`src/rtl/m2v_stream_ingress.sv`:
```
// MPEG-2 bitstream ingress: byte FIFO between the host stream port and the decoder,
// with inline start-code detection, masked match, interrupt and a 32-bit register slave.
module m2v_stream_ingress #(
    parameter int FIFO_AW = 4,
    parameter int CNT_W   = FIFO_AW + 1
) (
    input  logic              clk,
    input  logic              reset_n,
    input  logic [1:0]        control_address,
    input  logic              control_read,
    output logic [31:0]       control_readdata,
    input  logic              control_write,
    input  logic [31:0]       control_writedata,
    output logic              control_readdatavalid,
    output logic              irq,
    input  logic              stream_valid,
    input  logic [7:0]        stream_data,
    output logic              stream_ready,
    output logic              out_valid,
    output logic [7:0]        out_data,
    input  logic              out_ready,
    output logic              softreset
);
    localparam int DEPTH = 2 ** FIFO_AW;
    localparam logic [CNT_W-1:0] FULL_CNT = CNT_W'(DEPTH);

    localparam logic [1:0] ST_Z0 = 2'd0;
    localparam logic [1:0] ST_Z1 = 2'd1;
    localparam logic [1:0] ST_Z2 = 2'd2;
    localparam logic [1:0] ST_SC = 2'd3;

    logic               enable, irq_en_sc, irq_en_lvl, stop_on_sc;
    logic               sc_hit;
    logic [7:0]         last_sc, sc_value, sc_mask;
    logic [CNT_W-1:0]   thresh, count;
    logic [FIFO_AW-1:0] wr_ptr, rd_ptr;
    logic [1:0]         det_state, det_next;
    logic [7:0]         mem [DEPTH];
    logic [31:0]        rd_mux;

    logic push, pop, lvl, sc_match, wr_ctrl, wr_status, sr_req;

    // Handshake: a byte moves on a port only in a cycle where its valid and ready are both high.
    assign stream_ready = enable && (count < FULL_CNT);
    assign out_valid    = (count != '0);
    assign out_data     = out_valid ? mem[rd_ptr] : 8'h00;
    assign push         = stream_valid && stream_ready;
    assign pop          = out_valid && out_ready;
    assign lvl          = (count <= thresh);
    assign wr_ctrl      = control_write && (control_address == 2'd0);
    assign wr_status    = control_write && (control_address == 2'd1);
    assign sr_req       = wr_ctrl && control_writedata[1];
    assign sc_match     = push && (det_state == ST_SC)
                          && (((stream_data ^ sc_value) & sc_mask) == 8'h00);

    always_comb begin
        det_next = det_state;
        if (push) begin
            case (det_state)
                ST_Z0:   det_next = (stream_data == 8'h00) ? ST_Z1 : ST_Z0;
                ST_Z1:   det_next = (stream_data == 8'h00) ? ST_Z2 : ST_Z0;
                ST_Z2:   det_next = (stream_data == 8'h00) ? ST_Z2 :
                                    (stream_data == 8'h01) ? ST_SC : ST_Z0;
                default: det_next = (stream_data == 8'h00) ? ST_Z1 : ST_Z0;
            endcase
        end
    end

    always_ff @(posedge clk) begin
        if (push && !sr_req) mem[wr_ptr] <= stream_data;
    end

    // Softreset has priority over any push/pop issued in the same cycle.
    always_ff @(posedge clk or negedge reset_n) begin
        if (!reset_n) begin
            wr_ptr    <= '0;
            rd_ptr    <= '0;
            count     <= '0;
            det_state <= ST_Z0;
        end else if (sr_req) begin
            wr_ptr    <= '0;
            rd_ptr    <= '0;
            count     <= '0;
            det_state <= ST_Z0;
        end else begin
            det_state <= det_next;
            if (push) wr_ptr <= wr_ptr + 1'b1;
            if (pop)  rd_ptr <= rd_ptr + 1'b1;
            if (push && !pop)      count <= count + CNT_W'(1);
            else if (pop && !push) count <= count - CNT_W'(1);
        end
    end

    // A softreset write leaves the irq enables and stop_on_sc untouched; a plain host
    // CTRL write beats the hardware enable clear from stop_on_sc.
    always_ff @(posedge clk or negedge reset_n) begin
        if (!reset_n) begin
            enable     <= 1'b0;
            irq_en_sc  <= 1'b0;
            irq_en_lvl <= 1'b0;
            stop_on_sc <= 1'b0;
            softreset  <= 1'b0;
        end else begin
            softreset <= sr_req;
            if (sr_req) begin
                enable <= 1'b0;
            end else if (wr_ctrl) begin
                enable     <= control_writedata[0];
                irq_en_sc  <= control_writedata[2];
                irq_en_lvl <= control_writedata[3];
                stop_on_sc <= control_writedata[4];
            end else if (sc_match && stop_on_sc) begin
                enable <= 1'b0;
            end
        end
    end

    always_ff @(posedge clk or negedge reset_n) begin
        if (!reset_n) begin
            sc_hit   <= 1'b0;
            last_sc  <= 8'h00;
            thresh   <= '0;
            sc_value <= 8'h00;
            sc_mask  <= 8'h00;
            irq      <= 1'b0;
        end else begin
            irq <= (sc_hit && irq_en_sc) || (lvl && irq_en_lvl);
            if (sr_req) begin
                sc_hit  <= 1'b0;
                last_sc <= 8'h00;
            end else if (sc_match) begin
                sc_hit  <= 1'b1;
                last_sc <= stream_data;
            end else if (wr_status && control_writedata[0]) begin
                sc_hit <= 1'b0;
            end
            if (control_write && (control_address == 2'd2))
                thresh <= control_writedata[CNT_W-1:0];
            if (control_write && (control_address == 2'd3)) begin
                sc_value <= control_writedata[7:0];
                sc_mask  <= control_writedata[15:8];
            end
        end
    end

    always_comb begin
        rd_mux = '0;
        case (control_address)
            2'd0: rd_mux[4:0] = {stop_on_sc, irq_en_lvl, irq_en_sc, 1'b0, enable};
            2'd1: begin
                rd_mux[0]            = sc_hit;
                rd_mux[1]            = lvl;
                rd_mux[15:8]         = last_sc;
                rd_mux[16 +: CNT_W]  = count;
            end
            2'd2:    rd_mux[CNT_W-1:0] = thresh;
            default: rd_mux[15:0]      = {sc_mask, sc_value};
        endcase
    end

    always_ff @(posedge clk or negedge reset_n) begin
        if (!reset_n) begin
            control_readdata      <= 32'h0;
            control_readdatavalid <= 1'b0;
        end else begin
            control_readdatavalid <= control_read;
            control_readdata      <= control_read ? rd_mux : 32'h0;
        end
    end
endmodule

```
`config.mk`:
```
export PLATFORM = asap7
export DESIGN_NAME = m2v_stream_ingress
export DESIGN_NICKNAME = d
export VERILOG_FILES = /design/src/rtl/m2v_stream_ingress.sv
export SDC_FILE = /design/constraint.sdc
export NUM_CORES = 1
export LEC_CHECK = 0
export CAP_MARGIN = 10
export CORE_UTILIZATION = 40
export CORNER = TC
export CTS_BUF_LIST = BUFx2_ASAP7_75t_R
export DETAILED_ROUTE_END_ITERATION = 10
export DONT_BUFFER_PORTS = 1
export PLACE_DENSITY_LB_ADDON = 0.12
export SLEW_MARGIN = 20
export SYNTH_ARGS = -nofsm -noshare
export SYNTH_HDL_FRONTEND = slang
export SYNTH_SLANG_ARGS = --single-unit
```
`constraint.sdc`:
```
# times in ps, capacitances in fF
create_clock -name clk -period 490 [get_ports clk]
set_input_delay 73.5 -clock clk [delete_from_list [all_inputs] [get_ports clk]]
set_output_delay 73.5 -clock clk [all_outputs]
set_load 2 [all_outputs]
```
Yosys cells after proc, flatten, opt, wreduce, memory -nomap -nowiden

Memory sizes are Yosys's and may differ from the RTL's.
Index checks and enable logic that the tools add are counted.

Bits in registers: 73
Bits in latches: 0
RAM bits: 128
Bits in read-only memories: 0
Output and inout bits: 45
Memories: 1

Add/sub/neg operators: 4
$mul: 0
Divide/modulo/power cells: 0
Magnitude comparators: 2
Equal/unequal tests: 7
Shifts and indexed selects: 0
Mux-type cells: 31
Bitwise gates (word level): 3
Reductions and logical operators: 34

Memory list:

| name | words | bits a word | rd ports | clocked after Yosys merged registers in | wr ports | line | source |
|---|---|---|---|---|---|---|---|
| mem  | 16    | 8           | 1        | 0                                       | 1        | 38   | `logic [7:0] mem [DEPTH];` |

Operator list:

| cell                | count |
|---|---|
| $mux 8              | 3 |
| $mux 21             | 1 |
| $mux 5              | 4 |
| $logic_and 1x1->1   | 17 |
| $logic_not 8->1     | 2 |
| $mux 4              | 4 |
| $pmux 8 s2          | 1 |
| $mux 2              | 5 |
| $mux 1              | 9 |
| $pmux 3 s3          | 1 |
| $reduce_bool 3->1   | 3 |
| $add 4x1->4 const B | 2 |
| $and 8x8->8         | 1 |
| $eq 2x2->1 const B  | 4 |
| $eq 8x1->1 const B  | 1 |
| $xor 8x8->8         | 1 |
| $pmux 2 s3          | 1 |
| $reduce_bool 2->1   | 3 |
| $add 5x1->5 const B | 1 |
| $le 5x5->1          | 1 |
| $lt 5x5->1 const B  | 1 |
| $reduce_bool 5->1   | 1 |
| $sub 5x1->5 const B | 1 |
| $eq 2x1->1 const B  | 2 |
| other kinds (9)     | 11 |

Longest topological paths before layout

Gate-level depths: netlist of the first run.

Depth in word-level cells: 9
Mapped depth: 11
Gate-level depth less buffers: 9

Worst setup path after synthesis of the first run

No wires, ideal clock.

Kind: reg2reg
Start: reg count[2]
End: reg count[3]
Library setup time: 22.6 ps
Data arrival time: 344.8 ps
Setup slack: 122.6 ps
Cell stages (with the launch flop): 11
Clock period less this slack: 367.4 ps
Cells stage by stage: DFFASRHQNx1 > AND4x1 > AO21x1 > BUFx2 > NAND2x1 > FAx1 > FAx1 > INVx1 > AND4x1 > OAI21x1 > AOI21x1

Longest elaborated chain between the ends: 6
Elaborated cells between the ends (all ways): 15

RTL lines:

| item                                                        | line   | source |
|---|---|---|
| start, declared                                             | 35     | `logic [CNT_W-1:0] thresh, count;` |
| start signal, assigned                                      | 89     | `if (push && !pop) count <= count + CNT_W'(1);` |
| start signal, assigned                                      | 90     | `else if (pop && !push) count <= count - CNT_W'(1);` |
| $lt 5x5->1 / $reduce_bool 5->1 (equally long branches)      | 44, 45 |  |
| $logic_and 1x1->1 (on tied branches)                        | 44, 48 |  |
| $logic_and 1x1->1 / $logic_not 1->1 (equally long branches) | 47, 89 |  |
| $logic_and 1x1->1 / $logic_not 1->1 (equally long branches) | 89, 90 |  |
| $mux 5 / $logic_and 1x1->1 (equally long branches)          | 89, 90 |  |
| $mux 5 / $reduce_bool 3->1 (equally long branches)          | --     |  |

Parallel ways exist; a longest one is shown, timed or not. The select of a mux whose other input is x is not followed.
A chain may end at the register's enable or synchronous reset.

Worst setup path after layout of the first run

Start: reg rd_ptr[0]
End: out out_data[4]

Longest elaborated chain between the ends: 2

RTL lines:

| item                   | line | source |
|---|---|---|
| start, declared        | 36   | `logic [FIFO_AW-1:0] wr_ptr, rd_ptr;` |
| start signal, assigned | 88   | `if (pop) rd_ptr <= rd_ptr + 1'b1;` |
| $mem_v2 16x8           | --   |  |
| $mux 8                 | 46   | `assign out_data = out_valid ? mem[rd_ptr] : 8'h00;` |
| end, declared          | 20   | `output logic [7:0] out_data,` |

Every way passes these cells.

==> impl_metrics.env, run 1 <==
export IMPL_slew_headroom_pct=15.3
export IMPL_crit_family="compound AO/OA/AOI/OAI gates"
export IMPL_grt_use_m2_pct=20.9
export IMPL_path_clk_slew_ps=26
export IMPL_rsz0062_at_grt="no"
export IMPL_r2r_start="count[4]"
export IMPL_clock_skew_final_ps=11.5
export IMPL_ys_ff_latch=201
export IMPL_ir_worst_vdd_mv=3.81
export IMPL_fin_ws_ps=-24.9
export IMPL_synth_area_per_cell_um2=0.133
export IMPL_tns_ps=-157
export IMPL_yosysWarnings=1
export IMPL_synthArstFlopShare_pct=36.3
export IMPL_drt_vias_per_instance=7.11
export IMPL_worst_pin_slew_ps=271
export IMPL_slowest_delay_ps=80
export IMPL_rows=70
export IMPL_rr_worst_depth=5
export IMPL_drc_errors=0
export IMPL_initial_core_util_pct=40.6
export IMPL_holdPathStages=3
export IMPL_cts_buffer_depth=3
export IMPL_synth_common_cells="NAND2x1 (211), OA21x2 (159), DFFHQNx1 (128)"
export IMPL_cts_buffers=38
export IMPL_syn_inst=1102
export IMPL_ys_dominant_reg_cell="DFFHQNx1"
export IMPL_num_fill_cells=1882
export IMPL_hold_viol_final=0
export IMPL_critPathCaptureType="output pin"
export IMPL_vias=9668
export IMPL_required_ps=417
export IMPL_dieArea_um2=446
export IMPL_crit_fanout=92
export IMPL_dr_pass1_iters=5
export IMPL_grt_use_total_pct=8.46
export IMPL_whs_endpoint="sc_mask[7]"
export IMPL_cp_buffers_inverters=1
export IMPL_status="finished with violations"
export IMPL_grt_pass1_wl_um=4790
export IMPL_areaGrowthSynthToFinish_pct=6.11
export IMPL_worstSetupPathType="reg -> out"
export IMPL_drive_gt1_share_pct=34.5
export IMPL_postRouteWirelength_um=3140
export IMPL_synth_top_area_share_pct=25.5
export IMPL_cp_start_kind="flop"
export IMPL_hp_class="in -> reg"
export IMPL_reg2reg_to="mem[9][2]"
export IMPL_io_pins=93
export IMPL_grt_max_degree=93
export IMPL_port_buffers=0
export IMPL_n_antenna_cell=0
export IMPL_htreeDepth=2
export IMPL_post_drt_wl_per_cell_um=2.31
export IMPL_drv_slew=0
export IMPL_synth_area_um2=146
export IMPL_cts_tree="done"
export IMPL_crit_path_top_delay_cell="OA211x2"
export IMPL_power_density_nw_per_um2=11700
export IMPL_busiest_layer="M2"
export IMPL_coreArea_um2=360
export IMPL_antenna_left=0
export IMPL_timing_final_crit_period_ps=515
export IMPL_grt_pass1_vias=8408
export IMPL_worstHoldStart="control_writedata[15]"
export IMPL_insertion_delay_ps=96
export IMPL_max_cap_viol_count=0
export IMPL_die_h_um=21.1
export IMPL_setup_viol=8
export IMPL_drt_iter0_markers=172
export IMPL_cp_cell_sequence="BUFx8 > OA211x2 > OR3x1 > AND3x1 > OA21x2"
export IMPL_fin_nets=1241
export IMPL_overflow=0
export IMPL_violations="setup timing"
export IMPL_synth_most_common_cell="NAND2x1"
export IMPL_regToRegSetupSlack_ps=86
export IMPL_gp_congestion=0.542
export IMPL_netlist_cell_type_count=40
export IMPL_die_w_um=21.1
export IMPL_synthTopCellsByArea="DFFHQNx1 (26%), DFFASRHQNx1 (19%), NAND2x1 (13%)"
export IMPL_total_power_w=0.00181
export IMPL_root_buffer="BUFx2"
export IMPL_dp_hpwl_um=1880
export IMPL_cts_setup_buffers=0
export IMPL_cp_arrival_ps=441
export IMPL_max_freq_mhz=1940
export IMPL_leakage_nw=112
export IMPL_numClockSinks=201
export IMPL_m4_usage_pct=2.45
export IMPL_synth_seq_area_share_pct=44.4
export IMPL_synth_largest_area_cell="DFFHQNx1"
export IMPL_grtUsagem3_pct=15.9
export IMPL_min_period_over_period_pct=105
## what timing repair did
| action | in CTS | in global routing |
|---|---|---|
| hold endpoints to repair | 243 | 3 |
| hold buffers | 59 | 6 |
| endpoints found under the setup margin | 0 | 3 |
## worst min-delay path: stages
cell and delay, ps:
BUFx2 15, AO21x1 19, BUFx2 17
## registers in the layout (all words and copies together), names as in the netlist
| signal | cells |
|---|---|
| control_readdata | 21 |
| control_readdatavalid | 1 |
| count | 5 |
| det_state | 2 |
| enable | 1 |
| irq | 1 |
| irq_en_lvl | 1 |
| irq_en_sc | 1 |
| last_sc | 8 |
| mem | 128 |
| rd_ptr | 4 |
| sc_hit | 1 |
| sc_mask | 8 |
| sc_value | 8 |
| softreset | 1 |
| stop_on_sc | 1 |
| thresh | 5 |
| wr_ptr | 4 |
## worst max-delay path by stage
stage / from / to / slack, ps / cells past startpoint
after global placement: count[4] / mem[9][0] / 100 / 5
final: rd_ptr[0] / out_data[4] / -25 / 5
after global routing: rd_ptr[0] / out_data[6] / 11 / 6
after detailed placement: count[4] / mem[9][2] / 100 / 5
after floorplan: count[2] / count[3] / 123 / 10
after CTS: rd_ptr[0] / out_data[4] / 18 / 6
## where the power goes
group          leakage, nW  internal, W  switching (W)
sequential            40.4     0.000634       0.000111
combinational         67.2     0.000406       0.000347
clock                 4.62     0.000130       0.000182
## layer usage
layer	vias up	routed length, µm
M1	3707	-
M2	5414	1330
M3	427	1430
M4	118	252
M5	2	118
M6	0	1
M7	-	0
## logic make-up after synthesis
| logic type | count (synthesis) | synth area share [%] |
|---|---|---|
| adders and majority gates | 2 | 0.279 |
| buffers and inverters | 228 | 10.1 |
| and+or+nand+nor | 370 | 22.7 |
| DFF | 201 | 44.4 |
| xor gates and xnor gates | 14 | 1.53 |
| other | 2 | 0.0598 |
| AOI/OAI and AO/OA | 285 | 20.9 |
## cell usage in the layout (no fill, tap or decap), drive strengths merged, types with 2 or more instances in the layout
| cell | instances |
|---|---|
| AND2 | 20 |
| AND3 | 26 |
| AND4 | 6 |
| AND5 | 2 |
| AO21 | 30 |
| AOI21 | 4 |
| AOI211 | 2 |
| BUF | 137 |
| DFFASRHQN | 73 |
| DFFHQN | 128 |
| FA | 2 |
| INV | 127 |
| NAND2 | 212 |
| NOR2 | 38 |
| OA21 | 159 |
| OA211 | 71 |
| OA22 | 2 |
| OAI21 | 3 |
| OAI22 | 9 |
| OR2 | 4 |
| OR3 | 41 |
| OR4 | 14 |
| OR5 | 7 |
| TIEHI | 73 |
| TIELO | 11 |
| XNOR2 | 5 |
| XOR2 | 9 |
## area by class of cell
class                   instances  area (µm²)  area share (%)
flip-flops and latches        201        65.0            41.9
clock buffers                  64        4.67            3.01
inverters                     122        5.44            3.50
multi-input cells             671        66.4            42.8
repair buffers                 73        5.63            3.63
tie cells                      84        3.67            2.37
clock inverters                 5       0.292           0.188
well taps                     140        4.08            2.63
## through the flow
step | instance area [µm²] | cells | util, % | setup slack (ps) | hold WS (ps)
finish | 155 | 1360 | 43.1 | -24.9 | 11.8
global route | 155 | 1360 | 43.1 | 11.0 | 1.12
CTS | 155 | 1354 | 43.0 | 17.6 | 0.314
detailed placement | 145 | 1226 | 40.4 | 100 | 53.5
global placement | 145 | 1226 | 40.4 | 99.7 | 53.6
floorplan | 150 | 1184 | - | 123 | 52.3
(Power assumes the default switching activity.)
==> inputs of run 2 (changes only) <==
Clock period 490 ps to 547 ps, I/O delays scaled along.
==> run 2 against run 1 <==
  * The flow now finishes without violations
  * Via count shrank 0.22%
  * Critical path type unchanged
  * Largest power group unchanged
  * Sequential cell count is the same
  * Worst setup slack gained 65 ps
  * Clock-buffer cell count shrank 5
  * Critical endpoint is now out_data[3]
  * First-iteration DRC count grew 9.3%
  * Highest routed layer is now M5
==> impl_metrics.env, run 2 (synthesized netlist as in run 1, its figures left out) <==
export IMPL_pwr_share_seq_pct=41.3
export IMPL_grt_pass1_vias=8402
export IMPL_dr_pass1_iters=4
export IMPL_grt_max_degree=113
export IMPL_drv_slew=0
export IMPL_rows=70
export IMPL_antenna_left=0
export IMPL_cp_arrival_ps=425
export IMPL_multi_input_area_um2=66.4
export IMPL_worst_pin_slew_ps=224
export IMPL_tns_ps=0
export IMPL_final_common_cell="NAND2x1"
export IMPL_power_density_nw_per_um2=10400
export IMPL_fin_nets=1234
export IMPL_port_buffers=0
export IMPL_power_switching_w=0.000568
export IMPL_overflow=0
export IMPL_vias=9647
export IMPL_wl_m3_um=1420
export IMPL_ir_worst_vdd_mv=2.79
export IMPL_drt_iter0_markers=188
export IMPL_timing_final_crit_period_ps=507
export IMPL_grt_use_total_pct=8.25
export IMPL_coreArea_um2=360
export IMPL_status="finished clean"
export IMPL_numClockSinks=201
export IMPL_pre_cts_slack_ps=126
export IMPL_drive_gt1_share_pct=33.6
export IMPL_n_antenna_cell=0
export IMPL_worstSetupPathType="reg -> out"
export IMPL_areaGrowthSynthToFinish_pct=5.67
export IMPL_hold_viol_final=0
export IMPL_cp_start_kind="flop"
export IMPL_root_buffer="BUFx2"
export IMPL_largest_register="mem"
export IMPL_largest_register_ffs=128
export IMPL_setup_viol=0
export IMPL_layout_top_registers="mem (128), control_readdata (21)"
export IMPL_die_h_um=21.1
export IMPL_critPathCaptureType="output pin"
export IMPL_wl_m2_um=1370
export IMPL_p_int_w=0.00104
export IMPL_p_comb_share_pct=42.1
export IMPL_clock_skew_final_ps=12.0
export IMPL_crit_fanout=63
export IMPL_required_ps=465
export IMPL_clockPowerShare_pct=16.6
export IMPL_grt_pass1_wl_um=4670
export IMPL_gp_congestion=0.548
export IMPL_swShare_pct=35.2
export IMPL_io_pins=93
export IMPL_max_cap_viol_count=0
export IMPL_rsz0062_at_grt="no"
export IMPL_leakage_nw=112
export IMPL_max_freq_mhz=1970
export IMPL_fin_ws_ps=40.3
export IMPL_cts_buffers=39
export IMPL_cts_buffer_depth=3
export IMPL_final_cell_mix="NAND2x1 (211), OA21x2 (159), DFFHQNx1 (128), INVx1 (121), BUFx2 (117)"
export IMPL_hp_class="in -> async"
export IMPL_initial_core_util_pct=40.6
export IMPL_path_clk_slew_ps=25
export IMPL_min_period_over_period_pct=92.6
export IMPL_postRouteWirelength_um=3110
export IMPL_insertion_delay_ps=97
export IMPL_die_w_um=21.1
export IMPL_drc_errors=0
export IMPL_dieArea_um2=446
export IMPL_drt_vias_per_instance=7.16
export IMPL_post_drt_wl_per_cell_um=2.31
export IMPL_slew_headroom_pct=29.8
export IMPL_num_fill_cells=1865
export IMPL_area_sequential_um2=65.0
export IMPL_cts_tree="done"
export IMPL_htreeDepth=2
export IMPL_dp_hpwl_um=1860
export IMPL_wl_m4_um=216
==> run 2: layout make-up <==
class | count | share of cell area (%)
tap | 140 | 2.64
sequential | 201 | 42.0
inverter | 122 | 3.52
clock buffer | 59 | 2.78
timing repair buffer | 65 | 3.45
multi-input combinational | 671 | 43.0
clock inverter | 6 | 0.198
tie | 84 | 2.38
==> run 2: per-stage QoR <==
step,power [W],area (µm²),utilization [%],instances,hold slack (ps)
after floorplan,0.00128,150,-,1184,57.4
after global placement,0.00133,145,40.3,1223,60.3
after detailed placement,0.00133,145,40.3,1223,60.4
after CTS,0.00161,153,42.4,1327,0.0574
after global routing,0.00168,155,42.9,1348,0.112
final,0.00161,155,42.9,1348,7.26
==> run 2: power by group through the flow <==
stage          registers, W  clock network [W]  logic (W)
2_1_floorplan      0.000659                  0   0.000624
3_3_place_gp       0.000682                  0   0.000649
3_5_place_dp       0.000682                  0   0.000651
4_1_cts            0.000667           0.000274   0.000670
5_1_grt            0.000675           0.000292   0.000714
6_report           0.000666           0.000267   0.000679
==> run 2: routing by layer <==
layer  GRT usage (%)  up-vias  part of all wire [%]
M4              2.42      117                   6.9
M3              15.6      400                    46
M2              20.3     5442                    44
M1                 -     3688                     -
M6                 0        0                     0
M5              2.19        0                   3.5
M7                 0        -                     0
==> run 2: worst paths after layout <==
kind	slack [ps]	start	end	depth (start not counted)
worst min register to register	57	last_sc[7]	control_readdata[15]	1
worst max-delay path	40	rd_ptr[0]	out_data[3]	7
min in group clk	12	stream_data[0]	det_state[1]	3
worst min-delay path	7	reset_n	last_sc[3]	2
worst max register to register	125	count[4]	count[3]	9
max in group asynchronous	479	reset_n	count[0]	2
==> run 2: repair_timing <==
action | CTS | global route
endpoints found under the hold margin | 232 | 28
setup endpoints to repair | 0 | 0
setup buffers | 0 | 0
hold buffers | 39 | 20
==> run 2: worst max-delay path: stages, from the launching register on <==
cell and delay (ps):
DFFASRHQNx1 65, BUFx6f 40, BUFx24 52, NAND2x1 13, OA211x2 39, OR3x1 36, AND3x1 23, OA21x2 28
==> inputs of run 3 (changes only) <==
Clock period 547 ps to 550 ps, I/O delays scaled along.
==> run 3 against run 2 <==
  * Clock power barely moved
  * Wire length grew 0.42%
  * Sequential power hardly changed
  * Critical endpoint unchanged
  * Clock-buffer cell count rose by 3
  * Die area unchanged
  * Combinational power shrank 2%
  * Core utilization fell by 0.12 points
  * Non-clock buffer count is 2 lower
==> impl_metrics.env, run 3 (synthesized netlist as in run 1, its figures left out) <==
export IMPL_port_buffers=0
export IMPL_coreArea_um2=360
export IMPL_setup_viol=0
export IMPL_final_cell_mix="NAND2x1 (211), OA21x2 (159), DFFHQNx1 (128), BUFx2 (119), INVx1 (118)"
export IMPL_fin_nets=1232
export IMPL_worstSetupPathType="reg -> out"
export IMPL_cp_arrival_ps=427
export IMPL_largest_register="mem"
export IMPL_dr_pass1_iters=4
export IMPL_overflow=0
export IMPL_die_w_um=21.1
export IMPL_dieArea_um2=446
export IMPL_num_fill_cells=1820
export IMPL_grt_use_total_pct=8.13
export IMPL_grt_pass1_vias=8186
export IMPL_drc_errors=0
export IMPL_drt_iter0_markers=212
export IMPL_htreeDepth=2
export IMPL_path_clk_slew_ps=24
export IMPL_timing_final_crit_period_ps=510
export IMPL_io_pins=93
export IMPL_grt_pass1_wl_um=4620
export IMPL_rr_worst_depth=9
export IMPL_gp_congestion=0.549
export IMPL_cts_setup_buffers=0
export IMPL_placedInstanceArea_um2=145
export IMPL_grt_max_degree=113
export IMPL_drt_vias_per_instance=7.18
export IMPL_final_area_um2=154
export IMPL_insertion_delay_ps=95
export IMPL_rsz0062_at_grt="no"
export IMPL_hold_buffers=33
export IMPL_cp_cell_sequence="BUFx6f > OA211x2 > OR3x1 > AND3x1 > OA21x2"
export IMPL_numClockSinks=201
export IMPL_final_common_cell="NAND2x1"
export IMPL_final_cells=1346
export IMPL_postRouteWirelength_um=3120
export IMPL_max_freq_mhz=1960
export IMPL_die_h_um=21.1
export IMPL_n_antenna_cell=0
export IMPL_min_period_over_period_pct=92.7
export IMPL_antenna_left=0
export IMPL_cp_start_kind="flop"
export IMPL_initial_core_util_pct=40.6
export IMPL_drive_gt1_share_pct=33.7
export IMPL_slowest_delay_ps=71
export IMPL_worst_pin_slew_ps=226
export IMPL_required_ps=468
export IMPL_critPathCaptureType="output pin"
export IMPL_clock_skew_final_ps=11.1
export IMPL_tns_ps=0
export IMPL_vias=9662
export IMPL_dp_hpwl_um=1860
export IMPL_hp_class="in -> async"
export IMPL_crit_path_top_delay_cell="OA211x2"
export IMPL_ir_worst_vdd_mv=3.84
export IMPL_max_cap_viol_count=0
export IMPL_post_drt_wl_per_cell_um=2.32
export IMPL_root_buffer="BUFx2"
export IMPL_crit_fanout=112
export IMPL_slew_headroom_pct=29.5
export IMPL_cts_tree="done"
export IMPL_rows=70
export IMPL_leakage_nw=111
export IMPL_drv_slew=0
export IMPL_status="finished clean"
export IMPL_cts_buffer_depth=3
export IMPL_dp_cells=1223
export IMPL_layout_top_registers="mem (128), control_readdata (21)"
export IMPL_power_density_nw_per_um2=10400
export IMPL_areaGrowthSynthToFinish_pct=5.38
export IMPL_largest_register_ffs=128
export IMPL_cts_buffers=39
export IMPL_hold_viol_final=0
export IMPL_total_power_w=0.00160
## run 3: cell types whose count changed in the layout (fill, tap and decap cells not counted)
cell / delta
BUFx2: +2
BUFx24: -1
INVx1: -3
## run 3: critical path, delay by kind of cell (launching register included)
family / cells / cell delay [ps]
AO/OA/AOI/OAI: 2 / 99
buffers and inverters: 1 / 57
AND/OR/NAND/NOR: 2 / 60
flip-flops: 1 / 67
## run 3: layout make-up
| class | instances | area (µm²) | area share (%) |
|---|---|---|---|
| clock buffer | 62 | 4.52 | 2.93 |
| sequential | 201 | 65.0 | 42.2 |
| clock inverter | 3 | 0.175 | 0.113 |
| tap | 140 | 4.08 | 2.65 |
| timing repair buffer | 63 | 4.83 | 3.13 |
| multi-input combinational | 671 | 66.4 | 43.1 |
| inverter | 122 | 5.44 | 3.53 |
| tie | 84 | 3.67 | 2.38 |
## run 3: final timing paths
| check | startpoint | endpoint | slack (ps) |
|---|---|---|---|
| max in group asynchronous | reset_n | count[2] | 488 |
| max reg2reg | count[4] | count[3] | 132 |
| min in group clk | stream_data[0] | det_state[1] | 15 |
| min | reset_n | last_sc[5] | 11 |
| max | rd_ptr[0] | out_data[3] | 40 |
| min reg2reg | last_sc[0] | control_readdata[8] | 59 |
## run 3: through the flow
stage	util [%]	setup WS, ps	hold slack (ps)
3_5_place_dp	40.3	127	60.3
5_1_grt	42.8	15.1	0.481
3_3_place_gp	40.3	131	60.4
2_1_floorplan	-	183	57.4
6_report	42.8	40.1	11.1
4_1_cts	42.3	39.3	0.120
## run 3: power by group
group | leakage, nW | switching, W | internal (W) | total, W
clock network | 4.38 | 0.000159 | 0.000112 | 0.000270
logic | 66.0 | 0.000308 | 0.000357 | 0.000665
registers | 40.4 | 0.0000977 | 0.000565 | 0.000663
total | 111 | 0.000565 | 0.00103 | 0.00160
## run 3: routing by layer
layer  wire length (µm)  global-route usage [%]  vias to the layer above
M7                    0                       0                        -
M6                    0                       0                        0
M5                  113                    2.24                        0
M4                  228                    2.40                      114
M3                 1430                    15.3                      421
M2                 1350                    20.0                     5443
M1                    -                       -                     3684
